--- src/rtl/fetch.sv ---
// fetch: instruction fetch stage with reset-vector load, variable-length decode and redirect
module fetch #(
  parameter logic        USE_VECTOR = 1'b1,
  parameter logic [15:0] RST_VECTOR = 16'hFFFC,
  parameter logic [15:0] RESET_PC   = 16'h0200
) (
  input  logic        clk,
  input  logic        rst_n,
  output logic        mem_rd,
  output logic [15:0] mem_addr,
  input  logic [7:0]  mem_rdata,
  input  logic        redirect_valid,
  input  logic [15:0] redirect_pc,
  output logic        instr_valid,
  input  logic        instr_ready,
  output logic [7:0]  instr,
  output logic [15:0] operand,
  output logic [15:0] instr_pc,
  output logic [1:0]  instr_len
);
  typedef enum logic [2:0] {VECL, VECH, VHI, OPC, OPD, OP1, OP2, HOLD} state_t;
  state_t st, nxt;
  logic [15:0] pc, addr, res_opr;
  logic [7:0] op_q, lo_q, res_op;
  logic [1:0] len_q, l, res_len;
  logic rd, done;
  function automatic logic [1:0] len_of(input logic [7:0] o);
    len_of = (o[1:0] == 2'b11 || o == 8'h00 || o == 8'h40 || o == 8'h60) ? 2'd1 :
             o == 8'h20 ? 2'd3 :
             (o[1:0] != 2'b01 && o[3:2] == 2'b10) ? 2'd1 :
             (o[3:2] == 2'b11 || (o[1:0] == 2'b01 && o[4:2] == 3'b110)) ? 2'd3 : 2'd2;
  endfunction
  assign l = len_of(mem_rdata);
  always_comb begin
    nxt = st;
    rd = 1'b0;
    addr = pc;
    case (st)
      VECL: begin rd = 1'b1; addr = RST_VECTOR; nxt = VECH; end
      VECH: begin rd = 1'b1; addr = RST_VECTOR + 16'd1; nxt = VHI; end
      VHI:  nxt = OPC;
      OPC:  begin rd = 1'b1; nxt = OPD; end
      OPD:  begin rd = l != 2'd1; addr = pc + 16'd1; nxt = l == 2'd1 ? HOLD : OP1; end
      OP1:  begin rd = len_q == 2'd3; addr = pc + 16'd2; nxt = len_q == 2'd3 ? OP2 : HOLD; end
      OP2:  nxt = HOLD;
      HOLD: begin rd = instr_ready; addr = pc + {14'd0, instr_len}; nxt = instr_ready ? OPD : HOLD; end
    endcase
    if (redirect_valid) begin
      rd = 1'b0;
      nxt = OPC;
    end
  end
  // the read strobe is held off while reset is asserted even though the state is VECL
  assign mem_rd = rd & rst_n;
  assign mem_addr = mem_rd ? addr : 16'h0000;
  assign done = (st == OPD && l == 2'd1) || (st == OP1 && len_q == 2'd2) || st == OP2;
  assign res_op = st == OPD ? mem_rdata : op_q;
  assign res_opr = st == OP2 ? {mem_rdata, lo_q} : st == OP1 ? {8'h00, mem_rdata} : 16'h0000;
  assign res_len = st == OPD ? 2'd1 : st == OP1 ? 2'd2 : 2'd3;
  always_ff @(posedge clk or negedge rst_n) begin
    if (!rst_n) begin
      st <= USE_VECTOR ? VECL : OPC;
      pc <= USE_VECTOR ? 16'h0000 : RESET_PC;
      op_q <= 8'h00;
      lo_q <= 8'h00;
      len_q <= 2'd0;
      instr_valid <= 1'b0;
      instr <= 8'h00;
      operand <= 16'h0000;
      instr_pc <= 16'h0000;
      instr_len <= 2'd0;
    end else begin
      st <= nxt;
      if (redirect_valid) begin
        pc <= redirect_pc;
        instr_valid <= 1'b0;
      end else begin
        if (st == VECH || st == OP1) lo_q <= mem_rdata;
        if (st == VHI) pc <= {mem_rdata, lo_q};
        if (st == OPD) begin
          op_q <= mem_rdata;
          len_q <= l;
        end
        if (st == HOLD && instr_ready) begin
          pc <= pc + {14'd0, instr_len};
          instr_valid <= 1'b0;
        end
        if (done) begin
          instr_valid <= 1'b1;
          instr <= res_op;
          operand <= res_opr;
          instr_pc <= pc;
          instr_len <= res_len;
        end
      end
    end
  end
endmodule
--- config.mk ---
export PLATFORM = asap7
export DESIGN_NAME = fetch
export DESIGN_NICKNAME = d
export VERILOG_FILES = /design/src/rtl/fetch.sv
export SDC_FILE = /design/constraint.sdc
export NUM_CORES = 1
export LEC_CHECK = 0
export BUFFER_PORTS_ARGS = -buffer_cell BUFx4_ASAP7_75t_R
export CAP_MARGIN = 0
export CORE_AREA = 1 1 18.8 15.5
export CORNER = WC
export CTS_BUF_LIST = BUFx2_ASAP7_75t_R BUFx4_ASAP7_75t_R BUFx8_ASAP7_75t_R
export DETAILED_ROUTE_END_ITERATION = 8
export DIE_AREA = 0 0 19.8 16.5
export PLACE_DENSITY = 0.57
export SYNTH_ARGS = -nofsm -noshare
export SYNTH_HDL_FRONTEND = slang
export SYNTH_SLANG_ARGS = --single-unit
--- constraint.sdc ---
# times in ps, capacitances in fF
create_clock -name clk -period 1895 [get_ports clk]
set_input_delay 379 -clock clk [delete_from_list [all_inputs] [get_ports clk]]
set_output_delay 379 -clock clk [all_outputs]
set_load 2 [all_outputs]
# [Yosys cells after proc, flatten, opt, wreduce, memory -nomap -nowiden]
# Cells that the tools add are included.
# W data, S select, Z words.
[word_totals] ff_bits=80 input_bits=28 output_inout_bits=60 word_cells=79
[op_classes] n_addsub=3 eq_ne=20 mux=24 n_bitwise=2 n_reduce_logical=20
[op_table] op="$mux W16" n=5
[op_table] op="$pmux W16 S5" n=1
[op_table] op="$pmux W3 S8" n=1
[op_table] op="$add A16 B1 Y16 const B" n=1
[op_table] op="$add A16 B2 Y16" n=1
[op_table] op="$add A16 B2 Y16 const B" n=1
[op_table] op="$eq A8 B7 Y1 const B" n=2
[op_table] op="$mux W8" n=2
[op_table] op="$eq A3 B3 Y1 const B" n=5
[op_table] op="$mux W2" n=6
[op_table] op="$eq A2 B2 Y1 const B" n=5
[op_table] op="$eq A8 B6 Y1 const B" n=1
[op_table] op="$logic_not A8 Y1" n=1
[op_table] op="$logic_or A1 B1 Y1" n=7
[op_table] op="$mux W1" n=7
[op_table] op="$eq A3 B2 Y1 const B" n=2
[op_table] op="$reduce_and A2 Y1" n=3
[op_table] op="$reduce_bool A3 Y1" n=2
[op_table] op="$logic_and A1 B1 Y1" n=5
[op_table] op="$eq A2 B1 Y1 const B" n=2
[op_table] op="$ne A2 B1 Y1 const B" n=2
[op_table] op="$pmux W1 S4" n=1
[op_table] op="$eq A3 B1 Y1 const B" n=1
[op_table] op="$logic_not A3 Y1" n=1
[op_table] op="4 further kinds" n=4

# [Longest topological paths before layout]
# Gate-level depths: netlist (run 1).
[depth] word_depth=13 depth_mapped=10 depth_no_buf=7

# [Worst setup path before layout (run 1)]
# OpenSTA, ideal clock, no wires.
[synth_timing] kind="input -> output" start="input port redirect_valid" end="output port mem_addr[12]" arrival_time_ps=704.5 required_time_ps=1516.0 slack_ps=811.5 stages=7 n_path_buf=2 cell_sequence="BUFx6f > INVx1 > OA211x2 > OA211x2 > AO21x1 > OA211x2 > BUFx3"
[synth_via] elab_chain_len=3
[synth_lines] item="start, declared" line="12" text="input logic redirect_valid,"
[synth_lines] item="$mux W1" line="48" text="if (redirect_valid) begin"
[synth_lines] item="$and A1 B1 Y1" line="54" text="assign mem_rd = rd & rst_n;"
[synth_lines] item="$mux W16" line="55" text="assign mem_addr = mem_rd ? addr : 16'h0000;"
[synth_lines] item="end, declared" line="10" text="output logic [15:0] mem_addr,"
# No other way between the ends.

# [Worst setup path in the final report (run 1)]
# Same ends and word-level chain as after synthesis.

==> results of run 1 <==
power breakdown:
part	total, uW	switching (uW)	leakage, uW	internal, uW
Clock	23.1	15.0	0.0237	8.08
Sequential	81.8	17.7	0.202	63.9
Combinational	106	52.4	0.719	53.2
Total	211	85.1	0.944	125
synthesized netlist by cell type (3+ instances only):
master,count,area (um^2)
NOR3x1,3,0.481
OA211x2,10,1.17
AO222x2,4,0.700
DFFASRHQNx1,80,30.3
OA21x2,39,3.98
AO22x1,6,0.787
NOR2x1,30,2.62
BUFx6f,9,1.31
NAND2x1,33,2.89
OR5x1,4,0.467
AND2x2,15,1.31
OR2x2,11,0.962
BUFx3,13,1.14
AND4x1,3,0.306
AO21x1,61,5.34
AOI21x1,36,4.20
AO32x1,24,2.80
OR3x1,38,3.32
AO221x1,16,2.33
BUFx2,39,2.84
OR4x1,14,1.43
XNOR2x2,7,1.12
INVx1,81,3.54
OAI21x1,8,0.933
AND3x1,21,1.84
AOI211x1,30,5.25
kinds of logic (layout without fill, tap and decap cells):
family,after synthesis,after routing,synth area share (%)
DFF,80,80,34.9
xor gates and xnor gates,9,9,1.68
and+or+nand+nor,175,175,18.4
buffers and inverters,146,192,10.9
AOI/OAI and AO/OA,245,245,33.9
other,1,80,0.0503
adders and majority gates,1,1,0.235
through the flow:
stage	hold WS [ps]	cell area [um^2]	total power (uW)	setup slack [ps]	cells
floorplan	81.1	90.5	159	811	736
global placement	84.0	97.1	189	557	872
detailed placement	85.0	97.1	188	555	872
CTS	84.7	98.6	211	554	888
global route	86.6	98.6	219	528	888
finish	83.8	98.6	211	556	888
metal layers:
layer  wire length (um)  share of wire, %
M7                    0                 0
M6                    0                 0
M5                   52               2.2
M4                  263                11
M3                 1020                42
M2                 1070                45
final timing paths:
kind	slack (ps)	start	to	depth (start not counted)
max in group asynchronous	1434	rst_n	pc[10]	2
setup / recovery	556	redirect_valid	mem_addr[12]	8
setup reg to reg	1059	st[1]	instr[5]	7
hold reg to reg	84	operand[5]	operand[5]	1
min in group asynchronous	293	rst_n	operand[10]	1
hold / removal	84	operand[5]	operand[5]	1
layout by cell type (no fill, tap or decap), drive strengths merged, types with 24 or more instances in the layout:
cell type / count
BUF: 104
INV: 88
DFFASRHQN: 80
TIEHI: 80
AO21: 61
OA21: 39
OR3: 38
AOI21: 36
NAND2: 33
NOR2: 30
AOI211: 30
AO32: 24
sequential cells by signal, indices dropped and copies added (netlist names):
signal       cells
operand         16
instr_len        2
instr_valid      1
pc              16
op_q             8
lo_q             8
len_q            2
st               3
instr            8
instr_pc        16
critical path: stages:
cell and delay, ps:
BUFx4 100, INVx1 32, BUFx2 68, OA211x2 76, OA211x2 58, AO21x1 89
OA211x2 99, BUFx4 45
area by class of cell:
type,count,area [um^2]
clock buffers,9,0.919
clock inverters,7,0.569
fillers,1305,156
inverters,81,3.54
multi-input cells,430,47.2
flip-flops and latches,80,30.3
well taps,106,3.09
tie cells,80,3.50
repair buffers,95,9.51
==> results.ini, run 1 <==
[status]
status=finished, final reports clean

[power_and_ir_drop]
maximum_vdd_drop_mv=0.490
power.density_nw_per_um2=2140
cellLeakagePower_uw=0.944

[floorplanning]
design.portCount=88
dieArea_um2=327
chipWidth_um=19.8
initial_utilization_pct=34.2
core-area_um2=254
floorplan.rows=53
die-height_um=16.5

[detailed_routing]
route.detailed.wl_per_inst_um=2.71
route.final.wire_length_um=2410
detail-route-antenna-nets=0
drt-pass1-iter-count=4
first_iter_violations=215
viasPerCell=7.98
drcViolationCount=0
vias=7090

[clock_network]
post_cts.resized_instances=0
tritoncts=done
clkSinkCount=80
number_of_buffers_inserted_by_hold_repair_at_cts=0
tritoncts.num_buffers=9
clock_tree.htree_level_count=3
cts.root.buffer_cell=BUFx4
cts.clk_slew.worst_paths_ps=41
cts_post_setup_buffers_inserted=0
cts_max_path_buffers=2
clkLatencyLatePin_ps=96

[global_routing]
grt.total_usage_pct=8.95
grt_pass1_vias=5993
grt_max_degree=56
groute.layer.m4.usage_pct=2.97
gr-usage-m2_pct=24.2
grt-ovfl-total=0
first_pass_grt_wire_length_um=3580
grt.busiest_layer=M2
globalRoutem3Util_pct=15.3

[sta]
setup_viol=0
fin_crit_ps=1339
rsz_0062_raised_after_global_routing=false
timing.final.hold_violations=0
timing.final.crit_share_pct=70.7
finClkSkew_ps=6.74
slew_viol_final=0
fmax_mhz=747
relSlewSlack_pct=21.6
worst_slew_pin_slew_ps=251
final.setup.tns_ps=0

[yosys]
total_number_of_yosys_warnings=1
seq_area_frac_synth_pct=34.9
synthesis.instances=657
synth.ff_latch_count=80
synth_async_sr_flop_share_pct=100
yosys.cell_types.count=43
synth.cell_area_um2=87.0
synth-main-ff-cell=DFFASRHQNx1
synth_area_per_cell_um2=0.132

[placed_design]
hpwlAfterDp_um=1770
gpl.final_weighted_congestion=0.617
io_buffer_count=87

[layout]
final_core_utilization_pct=38.8
diodes=0
layout-area-overhead-vs-synth_pct=13.4
num-nets-final=806
drive_gt1_share_pct=26.9

[worst_setup_path]
timing.critical_path.from_type=input pin
crit_path_max_fanout=55
criticalPathCategory=in2out
cp.required_ps=1516
worstSetupEndpointType=primary output
arrival_ps=960

[job]
drv.max_cap_violation_count=0

[worst_hold_path]
tightest_hold_check_type=reg2reg

No activity file was read; power rests on OpenSTA's default activity.
==> inputs of run 2 (changes only) <==
clock period = 1280 ps   (was 1895 ps; I/O delays follow)
==> results.ini, run 2 (synthesis gave the netlist of run 1 again) <==
[status]
status=finished, final reports clean

[sta]
worst_slew_pin_slew_ps=226  ; -25.1 ps
rsz_0062_raised_after_global_routing=false
relSlewSlack_pct=29.5  ; +7.8 points
postLayoutSetupSlackWorst_ps=234  ; -321 ps
fmax_mhz=956
final.setup.tns_ps=0  ; unchanged
slew_viol_final=0  ; unchanged
timing.final.crit_share_pct=81.7
finClkSkew_ps=5.91  ; -0.826 ps
timing.final.hold_violations=0  ; unchanged
setup_viol=0  ; unchanged
fin_crit_ps=1046

[power_and_ir_drop]
power.density_nw_per_um2=3190  ; +49%
cellLeakagePower_uw=0.953  ; +0.95%
maximum_vdd_drop_mv=0.663  ; +35%

[clock_network]
cts.root.buffer_cell=BUFx4
clock_tree.htree_level_count=3  ; unchanged
tritoncts=done
clkLatencyLatePin_ps=95  ; about the same
tritoncts.num_buffers=9  ; unchanged
cts_post_setup_buffers_inserted=0  ; unchanged
post_cts.resized_instances=0  ; unchanged
cts_max_path_buffers=2  ; unchanged
clkSinkCount=80  ; unchanged
cts.clk_slew.worst_paths_ps=38  ; -2 ps
number_of_buffers_inserted_by_hold_repair_at_cts=0  ; unchanged

[worst_setup_path]
arrival_ps=790  ; -171 ps
cp.required_ps=1024  ; -492 ps
crit_path_max_fanout=43  ; -22%
criticalPathCategory=reg2out
beginning_of_the_worst_register_to_register_path=st[2]
worstSetupEndpointType=primary output
startpoint=st[1]
timing.critical_path.from_type=flip-flop

[floorplanning]
initial_utilization_pct=34.2  ; unchanged
core-area_um2=254  ; unchanged
die-height_um=16.5  ; unchanged
dieArea_um2=327  ; unchanged
chipWidth_um=19.8  ; unchanged
floorplan.rows=53  ; unchanged
design.portCount=88  ; unchanged

[detailed_routing]
drcViolationCount=0  ; unchanged
route.final.wire_length_um=2380  ; -1.1%
m2_length_um=1030  ; -3.8%
route.detailed.wl_per_inst_um=2.68  ; -1.3%
detail-route-antenna-nets=0  ; unchanged
m3WireLength_um=1030  ; +0.98%
m4WireLength_um=266  ; +1.1%
drt-pass1-iter-count=4  ; unchanged
viasPerCell=8.02  ; +0.45%
top_metal_layer_carrying_routed_signals=M5
vias=7138  ; +0.68%
first_iter_violations=250  ; +16%

[layout]
layout-area-overhead-vs-synth_pct=13.9
diodes=0  ; unchanged
num-nets-final=808  ; +0.25%
largestRegisters=instr_pc (16), operand (16), pc (16)
drive_gt1_share_pct=27.0  ; +0.19 points
filler_cell_count=1339  ; +2.6%
instances_no_fill=890  ; +0.23%
mostFrequentLayoutCell=BUFx4
final_cell_mix=BUFx4, INVx1, DFFASRHQNx1, TIEHIx1, AO21x1
final_core_utilization_pct=39.0  ; +0.17 points

[global_routing]
grt.total_usage_pct=8.87  ; -0.079 points
first_pass_grt_wire_length_um=3570  ; about the same
grt-ovfl-total=0  ; unchanged
grt_pass1_vias=6086  ; +1.6%
grt_max_degree=56  ; unchanged

[placed_design]
gpl.final_weighted_congestion=0.611  ; -0.88%
io_buffer_count=87  ; unchanged
pre_cts_ws_ps=254  ; -300 ps
placed_cells_incl_taps=874  ; +0.23%
hpwlAfterDp_um=1750  ; -1.2%

[worst_hold_path]
tightest_hold_check_type=reg2reg
hp-start=instr_pc[6]

[job]
drv.max_cap_violation_count=0  ; unchanged

-- run 2: cell count changes in the layout (fill, tap and decap cells not counted) --
cell | before | now
BUFx3 | 0 | 1
BUFx2 | 7 | 8
BUFx8 | 0 | 3
INVx2 | 2 | 1
INVx5 | 1 | 0
INVx4 | 1 | 0
-- run 2: routing by layer --
| metal | track usage [%] | vias up |
|---|---|---|
| M1 | - | 2502 |
| M2 | 24.0 | 4044 |
| M3 | 15.6 | 530 |
| M4 | 2.01 | 62 |
| M5 | 2.02 | 0 |
| M6 | 0 | 0 |
| M7 | 0 | - |
-- run 2: layout make-up --
cell class,count,area (um^2),area share (%)
clock inverter,4,0.321,0.324
timing repair buffer,97,9.67,9.76
inverter,81,3.54,3.58
sequential,80,30.3,30.6
tie,80,3.50,3.53
clock buffer,12,1.44,1.46
multi-input combinational,430,47.2,47.6
tap,106,3.09,3.12
-- run 2: critical path: stages, from the launching register on --
cell and delay, ps:
DFFASRHQNx1 91, BUFx3 84, NAND2x1 110, NOR2x1 111
AND2x2 66, AO21x1 84, OA211x2 96, BUFx4 45
-- run 2: per-stage QoR --
stage | cell area, um^2 | total power, uW | hold WS, ps
finish | 99.1 | 316 | 84.0
global route | 99.1 | 328 | 86.6
CTS | 99.1 | 317 | 84.9
detailed placement | 97.3 | 279 | 85.3
global placement | 97.3 | 279 | 83.9
floorplan | 90.5 | 234 | 81.1
-- run 2: where the power goes --
part / switching, uW / internal [uW]
combinational: 78.2 / 78.9
clock: 20.8 / 17.2
sequential: 25.3 / 94.7
-- run 2: worst paths after layout --
path / end / slack [ps] / depth (start not counted)
worst max-delay path: mem_addr[12] / 234 / 7
worst min-delay path: instr_pc[6] / 84 / 1
worst max register to register: operand[11] / 501 / 7
worst min register to register: instr_pc[6] / 84 / 1
max in group asynchronous: pc[5] / 932 / 2
min in group asynchronous: operand[10] / 174 / 1
==> inputs of run 3 (changes only) <==
clock period = 1060 ps   (was 1280 ps; I/O delays follow)
==> results.ini, run 3 (synthesis gave the netlist of run 1 again) <==
[power_and_ir_drop]
report.power.total_uw=378  ; +19%
power.density_nw_per_um2=3810  ; +19%
power_frac_seq_pct=38.6  ; +0.6 points
swShare_pct=39.8  ; +0.48 points
maximum_vdd_drop_mv=0.816  ; +23%
fraction_of_power_consumed_by_the_clock_network_pct=11.0  ; -1.0 points
internal_power_uw=226  ; +19%
comb_power_share_pct=50.4  ; +0.5 points
power.net_switching_uw=150  ; +21%
cellLeakagePower_uw=0.954  ; about the same

[sta]
finClkSkew_ps=6.32  ; +0.404 ps
relSlewSlack_pct=17.0  ; -12 points
fmax_mhz=1020
rsz_0062_raised_after_global_routing=false
slew_viol_final=0  ; unchanged
fin_crit_ps=980
timing.final.hold_violations=0  ; unchanged
setup_viol=0  ; unchanged
timing.final.crit_share_pct=92.5
worst_slew_pin_slew_ps=266  ; +40.0 ps
final.hold.worst_slack_ps=83.7  ; -0.328 ps
final.setup.tns_ps=0  ; unchanged

[worst_hold_path]
tightest_hold_check_type=reg2reg
hold_path_end=instr_pc[12]
whs_path_depth=1  ; unchanged
hp-start=instr_pc[12]

[detailed_routing]
vias=7167  ; +0.41%
m2_length_um=1060  ; +2.3%
detail-route-antenna-nets=0  ; unchanged
route.final.wire_length_um=2450  ; +2.6%
drt-pass1-iter-count=4  ; unchanged
m4WireLength_um=287  ; +7.9%
m3WireLength_um=1050  ; +1.7%
route.detailed.wl_per_inst_um=2.73  ; +2.1%
viasPerCell=8.02  ; about the same
first_iter_violations=221  ; -12%
drcViolationCount=0  ; unchanged

[clock_network]
cts.root.buffer_cell=BUFx4
clkSinkCount=80  ; unchanged
cts_post_setup_buffers_inserted=0  ; unchanged
clock_tree.htree_level_count=3  ; unchanged
cts.clk_slew.worst_paths_ps=37  ; about the same
number_of_buffers_inserted_by_hold_repair_at_cts=0  ; unchanged
clkLatencyLatePin_ps=95  ; about the same
tritoncts=done
cts_max_path_buffers=2  ; unchanged
tritoncts.num_buffers=9  ; unchanged
post_cts.resized_instances=0  ; unchanged

[placed_design]
hpwlAfterDp_um=1800  ; +2.6%
placed_cells_incl_taps=879  ; +0.57%
gpl.final_weighted_congestion=0.621  ; +1.6%
io_buffer_count=87  ; unchanged

[layout]
largestRegisters=instr_pc (16), operand (16), pc (16)
diodes=0  ; unchanged
layout-area-overhead-vs-synth_pct=14.0
final_core_utilization_pct=39.0  ; +0.040 points
num-nets-final=813  ; +0.62%
instances_no_fill=894  ; +0.45%
mostFrequentLayoutCell=BUFx4
drive_gt1_share_pct=27.4  ; +0.37 points
final_cell_mix=BUFx4, INVx1, DFFASRHQNx1, TIEHIx1, AO21x1

[floorplanning]
die-height_um=16.5  ; unchanged
floorplan.rows=53  ; unchanged
dieArea_um2=327  ; unchanged
initial_utilization_pct=34.2  ; unchanged
design.portCount=88  ; unchanged
core-area_um2=254  ; unchanged
chipWidth_um=19.8  ; unchanged

[worst_setup_path]
arrival_ps=768  ; -22 ps
beginning_of_the_worst_register_to_register_path=st[1]
cp.required_ps=848  ; -176 ps
worstSetupEndpointType=primary output
reg2regPathDepth=6  ; -1
crit_path_max_fanout=9  ; -79%
reg2reg_slack_ps=250  ; -252 ps
worst_r2r_endpoint=instr_pc[10]
timing.critical_path.from_type=flip-flop
criticalPathCategory=reg2out

[status]
status=finished, final reports clean

[global_routing]
grt.total_usage_pct=9.06  ; +0.19 points
grt_pass1_vias=6092  ; +0.099%
grt-ovfl-total=0  ; unchanged
grt_max_degree=79  ; +41%
first_pass_grt_wire_length_um=3630  ; +1.7%

[job]
drv.max_cap_violation_count=0  ; unchanged

run 3: cell types whose count changed in the layout (fill, tap and decap cells not counted):
cell and change:
BUFx2 +6, BUFx3 -1, BUFx5 -1, BUFx6f +1, BUFx8 -2, INVx2 +1
INVx3 -1, INVx4 +1
run 3: critical path, stage by stage (launching register included):
cell and delay (ps):
DFFASRHQNx1 133, INVx1 69, FAx1 87, OR5x1 135
NOR2x1 50, XNOR2x2 68, AO32x1 49, OA21x2 37
BUFx4 42
run 3: per-stage QoR:
| stage | cell area (um^2) | setup slack [ps] |
|---|---|---|
| 3_3_place_gp | 97.7 | 175 |
| 6_report | 99.2 | 79.8 |
| 4_1_cts | 99.2 | 81.1 |
| 2_1_floorplan | 90.5 | 293 |
| 3_5_place_dp | 97.7 | 172 |
| 5_1_grt | 99.2 | 53.5 |
run 3: power by group through the flow:
stage / Combinational, uW / Sequential, uW / Clock [uW]
floorplan: 147 / 136 / 0
global placement: 190 / 148 / 0
detailed placement: 190 / 147 / 0
CTS: 191 / 146 / 41.9
global route: 200 / 148 / 44.0
finish: 190 / 146 / 41.4
run 3: routing by layer:
layer | share of wire [%] | vias to the layer above | global-route usage [%]
M1 | - | 2511 | -
M2 | 43 | 4066 | 24.0
M3 | 43 | 532 | 15.8
M4 | 12 | 58 | 3.08
M5 | 2.2 | 0 | 1.69
M6 | 0 | 0 | 0
M7 | 0 | - | 0
run 3: how the worst max path moves through the flow:
stage	from	endpoint	slack [ps]
after floorplan	pc[1]	mem_addr[13]	293
after global placement	redirect_valid	mem_addr[6]	175
after detailed placement	redirect_valid	mem_addr[12]	172
after CTS	pc[1]	mem_addr[7]	81
after global routing	pc[1]	mem_addr[7]	53
final	pc[1]	mem_addr[7]	80
run 3: final cells by class:
type	count	area [um^2]
fillers	1351	155
multi-input cells	430	47.2
flip-flops and latches	80	30.3
repair buffers	102	10.0
inverters	81	3.54
tie cells	80	3.50
well taps	106	3.09
clock buffers	10	1.09
clock inverters	5	0.394
